**config.mk**
```make
export PLATFORM = asap7
export DESIGN_NAME = uart_rx_frame
export DESIGN_NICKNAME = d
export VERILOG_FILES = /design/src/rtl/uart_rx_frame.sv
export SDC_FILE = /design/constraint.sdc
export NUM_CORES = 1
export LEC_CHECK = 0
export ABC_AREA = 0
export BUFFER_PORTS_ARGS = -buffer_cell BUFx2_ASAP7_75t_R
export CAP_MARGIN = 20
export CORE_ASPECT_RATIO = 1.2
export CORE_UTILIZATION = 43
export CORNER = BC
export DETAILED_ROUTE_END_ITERATION = 10
export GPL_TIMING_DRIVEN = 0
export PLACE_DENSITY_LB_ADDON = 0.05
export SLEW_MARGIN = 10
export SYNTH_ARGS = -nofsm -noshare
export SYNTH_HDL_FRONTEND = slang
export SYNTH_SLANG_ARGS = --single-unit
```
**constraint.sdc**
```tcl
# times in ps, capacitances in fF
create_clock -name clk -period 250 [get_ports clk]
set_clock_uncertainty 15 [all_clocks]
set_input_delay 37.5 -clock clk [delete_from_list [all_inputs] [get_ports clk]]
set_output_delay 37.5 -clock clk [all_outputs]
set_load 10 [all_outputs]
```
**src/rtl/uart_rx_frame.sv**
```systemverilog
// 8N1 UART receiver: mid-bit sampling from the detected start edge, one byte
// held on a valid/ready port with one-cycle frame-error and overrun pulses.
module uart_rx_frame #(
  parameter int SYSTEM_CLOCK_FREQ = 100000000,
  parameter int BAUD_RATE         = 115200
) (
  input  logic       clk,
  input  logic       reset_n,
  input  logic       rx,
  output logic [7:0] data,
  output logic       valid,
  input  logic       ready,
  output logic       frame_err,
  output logic       overrun
);

  localparam int          DIVIDER   = SYSTEM_CLOCK_FREQ / BAUD_RATE;
  localparam int          HALF      = DIVIDER / 2;
  localparam logic [15:0] DIV_LAST  = 16'(DIVIDER - 1);
  localparam logic [15:0] HALF_LAST = 16'(HALF - 1);

  typedef enum logic [2:0] {
    S_IDLE,
    S_START,
    S_DATA,
    S_STOP,
    S_WAIT_HIGH
  } state_t;

  state_t      state_q;
  logic        sync1_q;
  logic        rx_s_q;
  logic [15:0] cnt_q;
  logic [15:0] cnt_d;
  logic [2:0]  bit_idx_q;
  logic [7:0]  shift_q;
  logic [7:0]  shift_d;
  logic [7:0]  data_q;
  logic        valid_q;
  logic        frame_err_q;
  logic        overrun_q;

  always_comb begin
    cnt_d   = cnt_q + 16'd1;
    // LSB arrives first, so shifting right leaves bit 0 in shift_q[0]
    shift_d = {rx_s_q, shift_q[7:1]};
  end

  always_ff @(posedge clk) begin
    if (!reset_n) begin
      state_q     <= S_IDLE;
      sync1_q     <= 1'b1;
      rx_s_q      <= 1'b1;
      cnt_q       <= '0;
      bit_idx_q   <= '0;
      shift_q     <= '0;
      data_q      <= '0;
      valid_q     <= 1'b0;
      frame_err_q <= 1'b0;
      overrun_q   <= 1'b0;
    end else begin
      sync1_q     <= rx;
      rx_s_q      <= sync1_q;
      frame_err_q <= 1'b0;
      overrun_q   <= 1'b0;
      if (valid_q && ready) begin
        valid_q <= 1'b0;
      end

      case (state_q)
        S_IDLE: begin
          cnt_q <= '0;
          if (!rx_s_q) begin
            state_q <= S_START;
          end
        end

        S_START: begin
          if (cnt_q == HALF_LAST) begin
            cnt_q     <= '0;
            bit_idx_q <= '0;
            // a line back high at mid-start was only a glitch
            state_q   <= rx_s_q ? S_IDLE : S_DATA;
          end else begin
            cnt_q <= cnt_d;
          end
        end

        S_DATA: begin
          if (cnt_q == DIV_LAST) begin
            shift_q   <= shift_d;
            cnt_q     <= '0;
            bit_idx_q <= bit_idx_q + 3'd1;
            if (bit_idx_q == 3'd7) begin
              state_q <= S_STOP;
            end
          end else begin
            cnt_q <= cnt_d;
          end
        end

        S_STOP: begin
          if (cnt_q == DIV_LAST) begin
            cnt_q <= '0;
            if (rx_s_q) begin
              state_q <= S_IDLE;
              // a same-cycle accept frees the holding register for the new byte
              if (!valid_q || ready) begin
                data_q  <= shift_q;
                valid_q <= 1'b1;
              end else begin
                overrun_q <= 1'b1;
              end
            end else begin
              frame_err_q <= 1'b1;
              state_q     <= S_WAIT_HIGH;
            end
          end else begin
            cnt_q <= cnt_d;
          end
        end

        S_WAIT_HIGH: begin
          cnt_q <= '0;
          if (rx_s_q) begin
            state_q <= S_IDLE;
          end
        end

        default: state_q <= S_IDLE;
      endcase
    end
  end

  assign data      = data_q;
  assign valid     = valid_q;
  assign frame_err = frame_err_q;
  assign overrun   = overrun_q;

endmodule

```
==> results of run 1 <==
metrics by stage:
step / worst slack [ps] / instances
after floorplan: 30.1 / 234
after global placement: 20.5 / 313
after detailed placement: 20.3 / 313
after CTS: 20.3 / 322
after global routing: 13.9 / 322
final: 20.1 / 322
worst max-delay path: stages (launching register included):
cell	delay, ps
DFFHQNx1	56
OR4x1	31
OR5x1	36
OR3x1	24
BUFx6f	19
BUFx12f	16
OAI22x1	8
AO21x2	15
registers in the layout (all words and copies together) (netlist names):
signal,cells
cnt_q,16
data,8
shift_q,8
bit_idx_q,3
state_q,3
frame_err,1
overrun,1
rx_s_q,1
sync1_q,1
valid,1
kinds of logic (layout without fill, tap and decap cells):
logic type | Yosys count | after routing | share of synthesized area [%]
XOR/XNOR | 8 | 8 | 4.20
buffers and inverters | 47 | 69 | 9.30
flip-flops | 43 | 43 | 41.0
AND/OR/NAND/NOR | 97 | 97 | 30.2
AO/OA/AOI/OAI | 39 | 39 | 15.3
layout make-up:
| type | instances | area share, % |
|---|---|---|
| sequential | 43 | 36.5 |
| buffer | 12 | 3.82 |
| multi-input combinational | 144 | 44.3 |
| clock buffer | 7 | 2.08 |
| tap | 66 | 5.61 |
| clock inverter | 1 | 0.212 |
| timing repair buffer | 14 | 2.97 |
| inverter | 35 | 4.46 |
synthesized netlist by cell type (all sizes together), types with 4 or more instances:
| cell type | instances |
|---|---|
| OR4 | 14 |
| XNOR2 | 4 |
| OAI21 | 8 |
| OR2 | 6 |
| AND3 | 10 |
| OR3 | 12 |
| OA211 | 17 |
| NAND2 | 27 |
| BUF | 12 |
| DFFHQN | 43 |
| OR5 | 8 |
| XOR2 | 4 |
| AO21 | 6 |
| NOR2 | 4 |
| AND2 | 4 |
| AND4 | 11 |
| INV | 35 |
power by group through the flow:
stage / registers, mW / logic [mW] / clock network, mW
2_1_floorplan: 0.287 / 0.0966 / 0
3_3_place_gp: 0.288 / 0.108 / 0
3_5_place_dp: 0.288 / 0.108 / 0
4_1_cts: 0.277 / 0.108 / 0.156
5_1_grt: 0.278 / 0.114 / 0.164
6_report: 0.277 / 0.108 / 0.154
per-layer routing:
layer	up-vias	share of wire, %	global-route usage, %
M7	-	0	0
M6	0	0	0
M5	0	2.9	1.80
M4	15	2.9	1.49
M3	54	53	14.0
M2	1089	41	12.2
M1	855	-	-
worst max path at each step:
stage,end,slack (ps),cells after the start,from
floorplan,data[7],30,6,cnt_q[1]
global placement,data[3],20,6,cnt_q[1]
detailed placement,data[4],20,6,cnt_q[1]
CTS,data[0],20,6,cnt_q[1]
global route,bit_idx_q[2],14,7,cnt_q[1]
finish,bit_idx_q[2],20,7,cnt_q[1]
==> results by stage, run 1 <==
Critical path:
- The reg2reg setup slack is 20 ps.
- The end of the worst register-to-register path is bit_idx_q[2].
- The worst register-to-register path begins at cnt_q[1].
- At the worst endpoint, the required time is ~270 ps.
- For the worst flop-to-flop path, the logic depth is 7.
- The arrival time at the worst endpoint is 248 ps.
- STA classifies the critical path startpoint as a register.
- The maximum fanout along the worst path is 10.
- The endpoint class of the critical path is a register.
- The critical path is of the reg2reg type.

CTS:
- After clock tree synthesis, the clock-pin slew on the worst setup and hold paths is 30 ps.
- The H-tree depth reported by CTS is 2.
- The quantity of gates resized following cts is 0.
- CTS placed an instance of BUFx2 at the clock tree root.
- TritonCTS built the clock tree.
- The hold-fix buffer count after cts is 1.
- The buffer levels on the longest clock path is 2.
- TritonCTS created 5 clock buffers.
- The total setup buffers inserted after CTS is 0.
- Counting every sink on the clock net gives 43.
- The later-pin clock latency in the skew report is 41 ps.

Status:
- The flow ran to the end, and the final reports show no timing, DRC or antenna violations.

Detailed routing:
- In the final routing, the length of wire on M2 measures 209 um.
- For this run, the detailed router's first-pass iteration total came to 3.
- The detailed router's first-iteration violation count is 33.
- The detailed-routed wire length on M4 is ~15 um.
- Across all layers, the routed design uses 2013 vias.
- After detailed routing, the average wire length per cell comes to 1.59 um.
- The detailed-route wire length is between 500 and 600 um.
- The M3 routed wirelength is 270 um.
- The average vias per placed instance is between 6 and 7.
- The DRC violation count after routing is 0.
- The remaining antenna violation count after routing is 0.

Placed design:
- The cell area after placement is ~33 um^2.
- After legalization and detailed placement, the total HPWL measured 383 um.
- The count of buffers inserted at the top-level ports is 13.
- The final weighted congestion in routability-driven placement is 0.514.

Synth:
- For this run, the number of Yosys warnings is 1.
- In this run the cell area of the synthesized design comes to 30.6 um^2.
- By area the synthesized netlist is led by DFFHQNx1 41%, NAND2x1 7.4%, OA211x2 6.5%.
- The total of flip-flops plus latches after synthesis is between 40 and 50.
- The number of distinct library cells after synthesis is 30.
- The net count of the mapped netlist is about 240.
- In this run the biggest area consumer among cell types represents 41.0% of the synthesized area.
- In the synthesized netlist the async set-or-reset flop fraction comes to 0%.
- After technology mapping, the gate count stands at 234.
- In this run the mean area of a mapped cell was 0.131 um^2.
- The prevailing post-synth register cell is DFFHQNx1.
- The most area-hungry cell type in the Yosys netlist is DFFHQNx1.
- After synthesis, flip-flops and latches occupy slightly above 40% of the total area.

Power and ir drop:
- The cell leakage power is ~22 nW.
- The share of total power dissipated in the clock network is around 28%.
- The share of total power dissipated in combinational logic is 20.0%.
- The internal power of the cells is 0.381 mW.
- The net switching power of the design is 0.158 mW.
- Net switching is 29.3% of the power.
- IR analysis of the VDD net gives a maximum drop of 3.31 mV.
- The power per cell area is 15700 nW/um^2.
- The sequential fraction of design power is approximately half.
- The completed layout was analyzed and its total power is 0.539 mW.

STA:
- The worst slew margin relative to its limit is 86.2%.
- The number of hold violations in the final report came to 0.
- Across all hold checks on the routed design, the worst slack comes to ~3.4 ps.
- Setup violations remaining at the end of the flow were counted as 0.
- The number of pins exceeding their max-slew limit in the final report came to 0.
- Setup repair after global routing left no endpoint under its margin.
- The actual transition at the worst max-transition pin is 44.1 ps.
- The setup total negative slack is 0 ps.
- The final critical path takes up 91.9% of the cycle.
- The maximum achievable frequency is 4350 MHz.
- The shortest clock period the worst path allows after layout is 230 ps.

Worst hold path:
- The terminating pin of the worst hold path is overrun.
- The startpoint identified for the worst hold timing path is ready.
- The worst hold path stage count is 3.
- The worst hold path belongs to the class in2reg.

Finish:
- The library cell used most frequently in the layout, excluding fill and tap cells, is DFFHQNx1.
- The antenna diode count is 0.
- The area occupied by registers is approximately 13 um^2.
- The synthesis-to-finish area growth is 12.2%.
- In the layout the commonest cells are 43 x DFFHQNx1, 35 x INVx1, 26 x NAND2x1, 25 x BUFx2, 17 x OA211x2.
- Cells with a size suffix above 1 make up 30.5% of the layout.
- The area of all placed cells without fillers is 34.3 um^2.
- The area of the multi-input gates is 15.2 um^2.
- The net count of the finished layout is ~260.
- The final design utilization is 50.2%.
- The fill cell total of the finished layout is ~370.

Floorplan:
- The count of pins on the block boundary is 15.
- The horizontal die dimension is 9.70 um.
- The floorplan step set the die height to 11.2 um.
- The number of rows in the core area is 33.
- The starting utilization of the core area is about 45%.
- The total area inside the core boundary comes to 68.3 um^2.
- The area of the die is 109 um^2.

Global route:
- The number of global-route vias before repair is 1959.
- Summed over all layers, the global routing overflow is 0.
- Entering global routing, the biggest net connects 14 pins.
- The first global-routing pass estimated just under 900 um of wire.
- The overall track demand over capacity in global routing is 6.12%.

Job:
- Max-cap violations in this run came to 0.
Note: power is estimated with default switching activity, not from simulation.
==> inputs of run 2 (changes only) <==
--- a/config.mk
+++ b/config.mk
@@ -5,7 +5,6 @@
 export SDC_FILE = /design/constraint.sdc
 export NUM_CORES = 1
 export LEC_CHECK = 0
-export ABC_AREA = 0
 export BUFFER_PORTS_ARGS = -buffer_cell BUFx2_ASAP7_75t_R
 export CAP_MARGIN = 20
 export CORE_ASPECT_RATIO = 1.2
@@ -13,6 +12,7 @@
 export CORNER = BC
 export DETAILED_ROUTE_END_ITERATION = 10
 export GPL_TIMING_DRIVEN = 0
+export HOLD_SLACK_MARGIN = 10.0
 export PLACE_DENSITY_LB_ADDON = 0.05
 export SLEW_MARGIN = 10
 export SYNTH_ARGS = -nofsm -noshare
==> constraint.sdc (replaced) <==
# times in ps, capacitances in fF
create_clock -name clk -period 280 [get_ports clk]
set_clock_uncertainty 15 [all_clocks]
set_input_delay 42 -clock clk [delete_from_list [all_inputs] [get_ports clk]]
set_output_delay 42 -clock clk [all_outputs]
set_load 10 [all_outputs]
==> run 2 against run 1 <==
  * Die area did not move
  * Via count is 1.4% higher
  * Critical path depth is the same
  * Largest cell class unchanged
  * Global-route usage barely moved
  * Wire length up 0.20%
  * Non-clock buffer count rose by 2
  * Cell count increased by 0.62%
  * Highest routed layer unchanged
  * Hold slack gained 12 ps
==> results by stage, run 2 (synthesized netlist as in run 1, its figures left out) <==
Status:
- The run finished with clean final reports.

CTS:
- The hold-fix buffer count after cts is 3 (+2).
- The buffer levels on the longest clock path is 2 (unchanged).
- The clock edge transition at the registers on the reported setup and hold paths is 30 ps (about the same).
- TritonCTS built the clock tree.
- The total setup buffers inserted after CTS is 0 (unchanged).
- The count of clock tree sinks was 43 (unchanged).
- The quantity of gates resized following cts was 0 (unchanged).
- The clock root buffer is BUFx2.
- The H-tree depth reported by CTS is 2 (unchanged).
- The number of clock buffers inserted by TritonCTS is 5 (unchanged).
- The later-pin clock latency in the skew report is 41 ps (about the same).

Floorplan:
- The starting utilization of the core area is 44.7% (unchanged).
- The die height is 11.2 um (unchanged).
- The count of pins on the block boundary is 15 (unchanged).
- The core box area is 68.3 um^2 (unchanged).
- The area of the die is 109 um^2 (unchanged).
- The number of rows in the core area was 33 (unchanged).
- The horizontal die dimension is 9.70 um (unchanged).

Power and ir drop:
- The cell leakage power is 22.1 nW (+0.39%).
- The maximum vdd ir drop is 2.96 mV (-11%).
- The power per cell area came to 14000 nW/um^2 (-11%).
- The total power is 0.482 mW (-11%).

Detailed routing:
- The detailed router's first-iteration violation count is 35 (+6.1%).
- The total via count in the routed design is 2042 (+1.4%).
- The detailed-route wire length is 512 um (+0.20%).
- The average wire length per cell after detail routing is 1.58 um (-0.42%).
- The iteration count of the initial detailed-routing pass is 3 (unchanged).
- The average vias per placed instance is 6.30 (+0.81%).
- The DRC violation count after routing is 0 (unchanged).
- The remaining antenna violation count after routing is 0 (unchanged).

Worst hold path:
- The worst hold path stage count was 1 (-2).
- The tightest min-delay check is of the reg2reg type.

STA:
- The shortest clock period the worst path allows after layout is 230 ps (-0.146 ps).
- The number of pins exceeding their max-slew limit in the final report is 0 (unchanged).
- The number of hold violations in the final report came to 0 (unchanged).
- The part of the cycle the worst path needs is 82.0% (-9.9 points).
- The worst slew margin relative to its limit was 86.2% (about the same).
- The final setup violation count is 0 (unchanged).
- Setup repair after global routing left no endpoint under its margin.
- The setup total negative slack is 0 ps (unchanged).
- The maximum achievable frequency came to 4350 MHz (about the same).
- The actual transition at the worst max-transition pin is 44.1 ps (+0.00266 ps).

Placed design:
- The half-perimeter wire length of the detailed placement result is 383 um (unchanged).
- The count of buffers inserted at the top-level ports is 13 (unchanged).
- The final weighted congestion in routability-driven placement is 0.514 (unchanged).

Critical path:
- The maximum fanout along the worst path is 10 (unchanged).
- The number of stages on the worst setup path is 7 (unchanged).
- The maximum cell stage delay along the critical path is 56 ps (about the same).
- The slowest cell on the critical path is DFFHQNx1.
- The arrival time at the worst endpoint is 248 ps (about the same).
- The required time of the worst setup path is 298 ps (+30 ps).
- The number of cells on the worst reg-to-reg path is 7 (unchanged).
- The signal on the critical path passes through OR4x1, OR5x1, OR3x1, BUFx6f, BUFx12f, OAI22x1, AO21x2.
- STA classifies the critical path startpoint as a register.
- The worst setup path is captured at a register.
- The number of buffer and inverter stages on the critical path was 2 (unchanged).
- Among cell families on the critical path, the largest total delay comes from simple AND/OR/NAND/NOR gates.
- The worst setup path category is reg2reg.

Finish:
- The area occupied by registers is 12.5 um^2 (unchanged).
- More flip-flops sit in one register than any other, and that register is cnt_q.
- From synthesis to final layout, the design area changed by 12.7%.
- The fill cell total of the finished layout is 374 (+0.27%).
- The flip-flop count of the largest register after layout is 16 (unchanged).
- Leaving out fill and tap cells, the most frequent cells in the layout are 43 x DFFHQNx1, 35 x INVx1, 27 x BUFx2, 26 x NAND2x1, 17 x OA211x2.
- The total number of nets in the final design was 261 (+0.77%).
- Leaving out fill and tap cells, the most frequent cell in the layout is DFFHQNx1.
- The area of the multi-input gates is 15.2 um^2 (unchanged).
- The antenna diode count is 0 (unchanged).
- The ratio of cells with drive above 1 in the final layout came to 31.0% (+0.54 points).

Global route:
- The global-route wire length before repair is 875 um (+0.23%).
- The residual overflow from global routing is 0 (unchanged).
- The number of global-route vias before repair is 1979 (+1.0%).
- The maximum number of pins on one net before global-route repair is 14 (unchanged).
- The overall track demand over capacity in global routing is 6.13% (+0.013 points).

Job:
- The number of maximum-capacitance constraint violations came to 0 (unchanged).
## run 2: cell types whose count changed in the layout (fill, tap and decap cells not counted), sizes merged
cell	before	now
BUF	33	35
## run 2: worst paths after layout
kind / startpoint / end / slack (ps)
setup / recovery: cnt_q[1] / bit_idx_q[2] / 50
hold / removal: sync1_q / rx_s_q / 15
setup reg to reg: cnt_q[1] / bit_idx_q[2] / 50
hold reg to reg: sync1_q / rx_s_q / 15
## run 2: per-stage QoR
stage          setup slack (ps)  cell area [um^2]  std cells  util [%]  hold slack [ps]
6_report                   50.3              34.5        324      50.4             15.3
5_1_grt                    43.9              34.5        324      50.4             16.7
3_5_place_dp               50.3              33.4        313      49.0             16.1
4_1_cts                    50.3              34.5        324      50.4             15.4
3_3_place_gp               50.5              33.4        313      49.0             15.7
2_1_floorplan              60.1              30.6        234         -             15.4
## run 2: power breakdown
group	leakage [nW]	internal (mW)	total (mW)	switching [mW]
sequential	7.03	0.241	0.248	0.00642
combinational	14.5	0.0403	0.0970	0.0567
clock	0.582	0.0591	0.138	0.0784
## run 2: cell type report
| type | instances | area share, % |
|---|---|---|
| Buffer | 12 | 3.81 |
| Clock buffer | 7 | 2.07 |
| Clock inverter | 1 | 0.212 |
| Inverter | 35 | 4.44 |
| Multi-Input combinational cell | 144 | 44.1 |
| Sequential cell | 43 | 36.4 |
| Tap cell | 66 | 5.59 |
| Timing Repair Buffer | 16 | 3.39 |
## run 2: routing by layer
metal	global-route usage (%)	share of wire, %	vias to the layer above	wire (um)
M6	0	0	0	0
M7	0	0	-	0
M4	1.49	3.1	15	16
M1	-	-	859	-
M3	14.1	53	57	272
M2	12.2	40	1111	207
M5	1.80	2.7	0	14
==> inputs of run 3 (changes only) <==
==> constraint.sdc (replaced) <==
# times in ps, capacitances in fF
create_clock -name clk -period 220 [get_ports clk]
set_clock_uncertainty 15 [all_clocks]
set_input_delay 33 -clock clk [delete_from_list [all_inputs] [get_ports clk]]
set_output_delay 33 -clock clk [all_outputs]
set_load 10 [all_outputs]
==> run 3 against run 2 <==
  * First-iteration DRC count fell by 20%
  * Non-clock buffer count rose by 18
  * Highest routed layer unchanged
  * Critical path type unchanged
  * Combinational power grew 41%
  * Utilization increased by 2.8 points
==> results by stage, run 3 (synthesized netlist as in run 1, its figures left out) <==
Power and ir drop:
- The cell leakage power is 25.3 nW (+14%).
- The total power is 0.627 mW (+30%).
- The maximum vdd ir drop is 3.78 mV (+28%).
- The power per cell area is 17300 nW/um^2 (+23%).

Placed design:
- The cell area after placement is 33.4 um^2 (unchanged).
- The count of buffers inserted at the top-level ports is 13 (unchanged).
- The cell total after placement was 313 (unchanged).
- The half-perimeter wire length of the detailed placement result is 383 um (unchanged).
- The final weighted congestion in routability-driven placement was 0.514 (unchanged).
- The pre-CTS worst setup slack is -9.71 ps (-60.0 ps).

CTS:
- The H-tree depth reported by CTS is 2 (unchanged).
- The buffer levels on the longest clock path was 2 (unchanged).
- The later-pin clock latency in the skew report is 41 ps (about the same).
- The clock edge transition at the registers on the reported setup and hold paths is 30 ps (about the same).
- The count of clock tree sinks came to 43 (unchanged).
- The clock root buffer is BUFx2.
- TritonCTS built the clock tree.
- The number of clock buffers inserted by TritonCTS came to 5 (unchanged).

STA:
- The final setup violation count is 0 (unchanged).
- The number of pins exceeding their max-slew limit in the final report is 0 (unchanged).
- The final hold slack is 12.3 ps (-2.96 ps).
- Setup repair after global routing could not meet its margin everywhere.
- The worst slew margin relative to its limit was 85.3% (-0.94 points).
- The post-layout worst setup margin was 0.171 ps (-50.1 ps).
- The maximum achievable frequency is 4550 MHz (+4.5%).
- The part of the cycle the worst path needs is 99.9% (+18 points).
- The number of hold violations in the final report was 0 (unchanged).
- The actual transition at the worst max-transition pin came to 47.1 ps (+2.99 ps).
- The setup total negative slack is 0 ps (unchanged).
- The shortest clock period the worst path allows after layout is 220 ps (-9.90 ps).

Floorplan:
- The area of the die came to 109 um^2 (unchanged).
- The die height is 11.2 um (unchanged).
- The starting utilization of the core area is 44.7% (unchanged).
- The number of rows in the core area is 33 (unchanged).
- The core box area was 68.3 um^2 (unchanged).
- The horizontal die dimension is 9.70 um (unchanged).
- The count of pins on the block boundary was 15 (unchanged).

Detailed routing:
- The average wire length per cell after detail routing was 1.54 um (-2.3%).
- The M3 routed wirelength was 283 um (+4.0%).
- The DRC violation count after routing came to 0 (unchanged).
- The iteration count of the initial detailed-routing pass is 3 (unchanged).
- The detailed-route wire length was 528 um (+3.1%).
- The wire length on M2 was 212 um (+2.4%).
- The remaining antenna violation count after routing is 0 (unchanged).
- The total via count in the routed design is 2120 (+3.8%).
- The detailed-routed wire length on M4 is 18 um (+13%).
- The average vias per placed instance is 6.20 (-1.6%).
- The detailed router's first-iteration violation count is 28 (-20%).

Global route:
- The residual overflow from global routing is 0 (unchanged).
- The routing layer with the top usage in global route is M3.
- The global-route wire length before repair was 886 um (+1.3%).
- The overall track demand over capacity in global routing is 6.16% (+0.033 points).
- The M4 track utilization from global routing is 1.49% (unchanged).
- The maximum number of pins on one net before global-route repair is 17 (+3).
- The routing usage on M3 came to 14.0% (-0.058 points).
- The M2 track utilization from global routing was 12.4% (+0.23 points).
- The number of global-route vias before repair is 2023 (+2.2%).

Finish:
- The final design utilization is 53.2% (+2.8 points).
- Leaving out fill and tap cells, the most frequent cell in the layout is DFFHQNx1.
- The flip-flop count of the largest register after layout is 16 (unchanged).
- Counting flops per register, the top entry is cnt_q.
- The final instance count without filler cells is 342 (+5.6%).
- The library cells used most frequently in the layout, excluding fill and tap cells, are 37 x DFFHQNx1, 31 x INVx1, 29 x BUFx2, 26 x NAND2x1, 17 x OA211x2.
- The antenna diode count came to 0 (unchanged).
- The synthesis-to-finish area growth is 18.9%.
- The ratio of cells with drive above 1 in the final layout is 39.9% (+8.8 points).
- The area of all placed cells without fillers is 36.3 um^2 (+5.5%).
- The total number of nets in the final design came to 279 (+6.9%).

Critical path:
- The setup path with the least slack is of type reg2reg.
- The required time of the worst setup path came to 238 ps (-60 ps).
- The maximum fanout along the worst path came to 8 (-2).
- STA classifies the critical path startpoint as a register.
- STA classifies the critical path endpoint as a register.
- The arrival time at the worst endpoint is 238 ps (-9 ps).

Job:
- The number of maximum-capacitance constraint violations is 0 (unchanged).

Worst hold path:
- The worst min-delay path category is in2reg.

Status:
- The run finished with clean final reports.
## run 3: metal layers
metal  vias up  part of all wire [%]
M2        1144                    40
M4          14                   3.4
M5           0                   2.7
M6           0                     0
M1         895                     -
M3          67                    54
M7           -                     0
## run 3: worst paths after layout
check,startpoint,endpoint,slack (ps),cells past startpoint
setup reg to reg,cnt_q[0],data[2],0.2,7
hold reg to reg,sync1_q,rx_s_q,16,1
setup / recovery,cnt_q[0],data[2],0.2,7
hold / removal,rx,sync1_q,12,4
## run 3: cell type report
cell class | instances | area [um^2]
Buffer | 10 | 1.15
Clock buffer | 7 | 0.714
Clock inverter | 1 | 0.0729
Fill cell | 388 | 32.0
Inverter | 35 | 1.59
Multi-Input combinational cell | 144 | 15.3
Sequential cell | 43 | 12.6
Tap cell | 66 | 1.92
Timing Repair Buffer | 36 | 2.96
## run 3: worst max-delay path: stages, from the launching register on
cell and delay, ps:
DFFHQNx1 42, BUFx6f 17, OR4x1 24, OR5x1 29
OR5x1 36, BUFx6f 18, NAND2x1 10, OA211x2 19
## run 3: repair_timing
item	in CTS	in global routing
setup buffers	5	11
hold endpoints to repair	4	0
resized for setup	5	9
pin swaps	5	9
hold buffers	5	0
endpoints found under the setup margin	22	27
cloned	0	2
## run 3: report_power, final
part           internal, mW  leakage (nW)  switching [mW]
Sequential            0.308          7.30         0.00802
Combinational        0.0624          17.4          0.0751
Clock                0.0752         0.582          0.0987
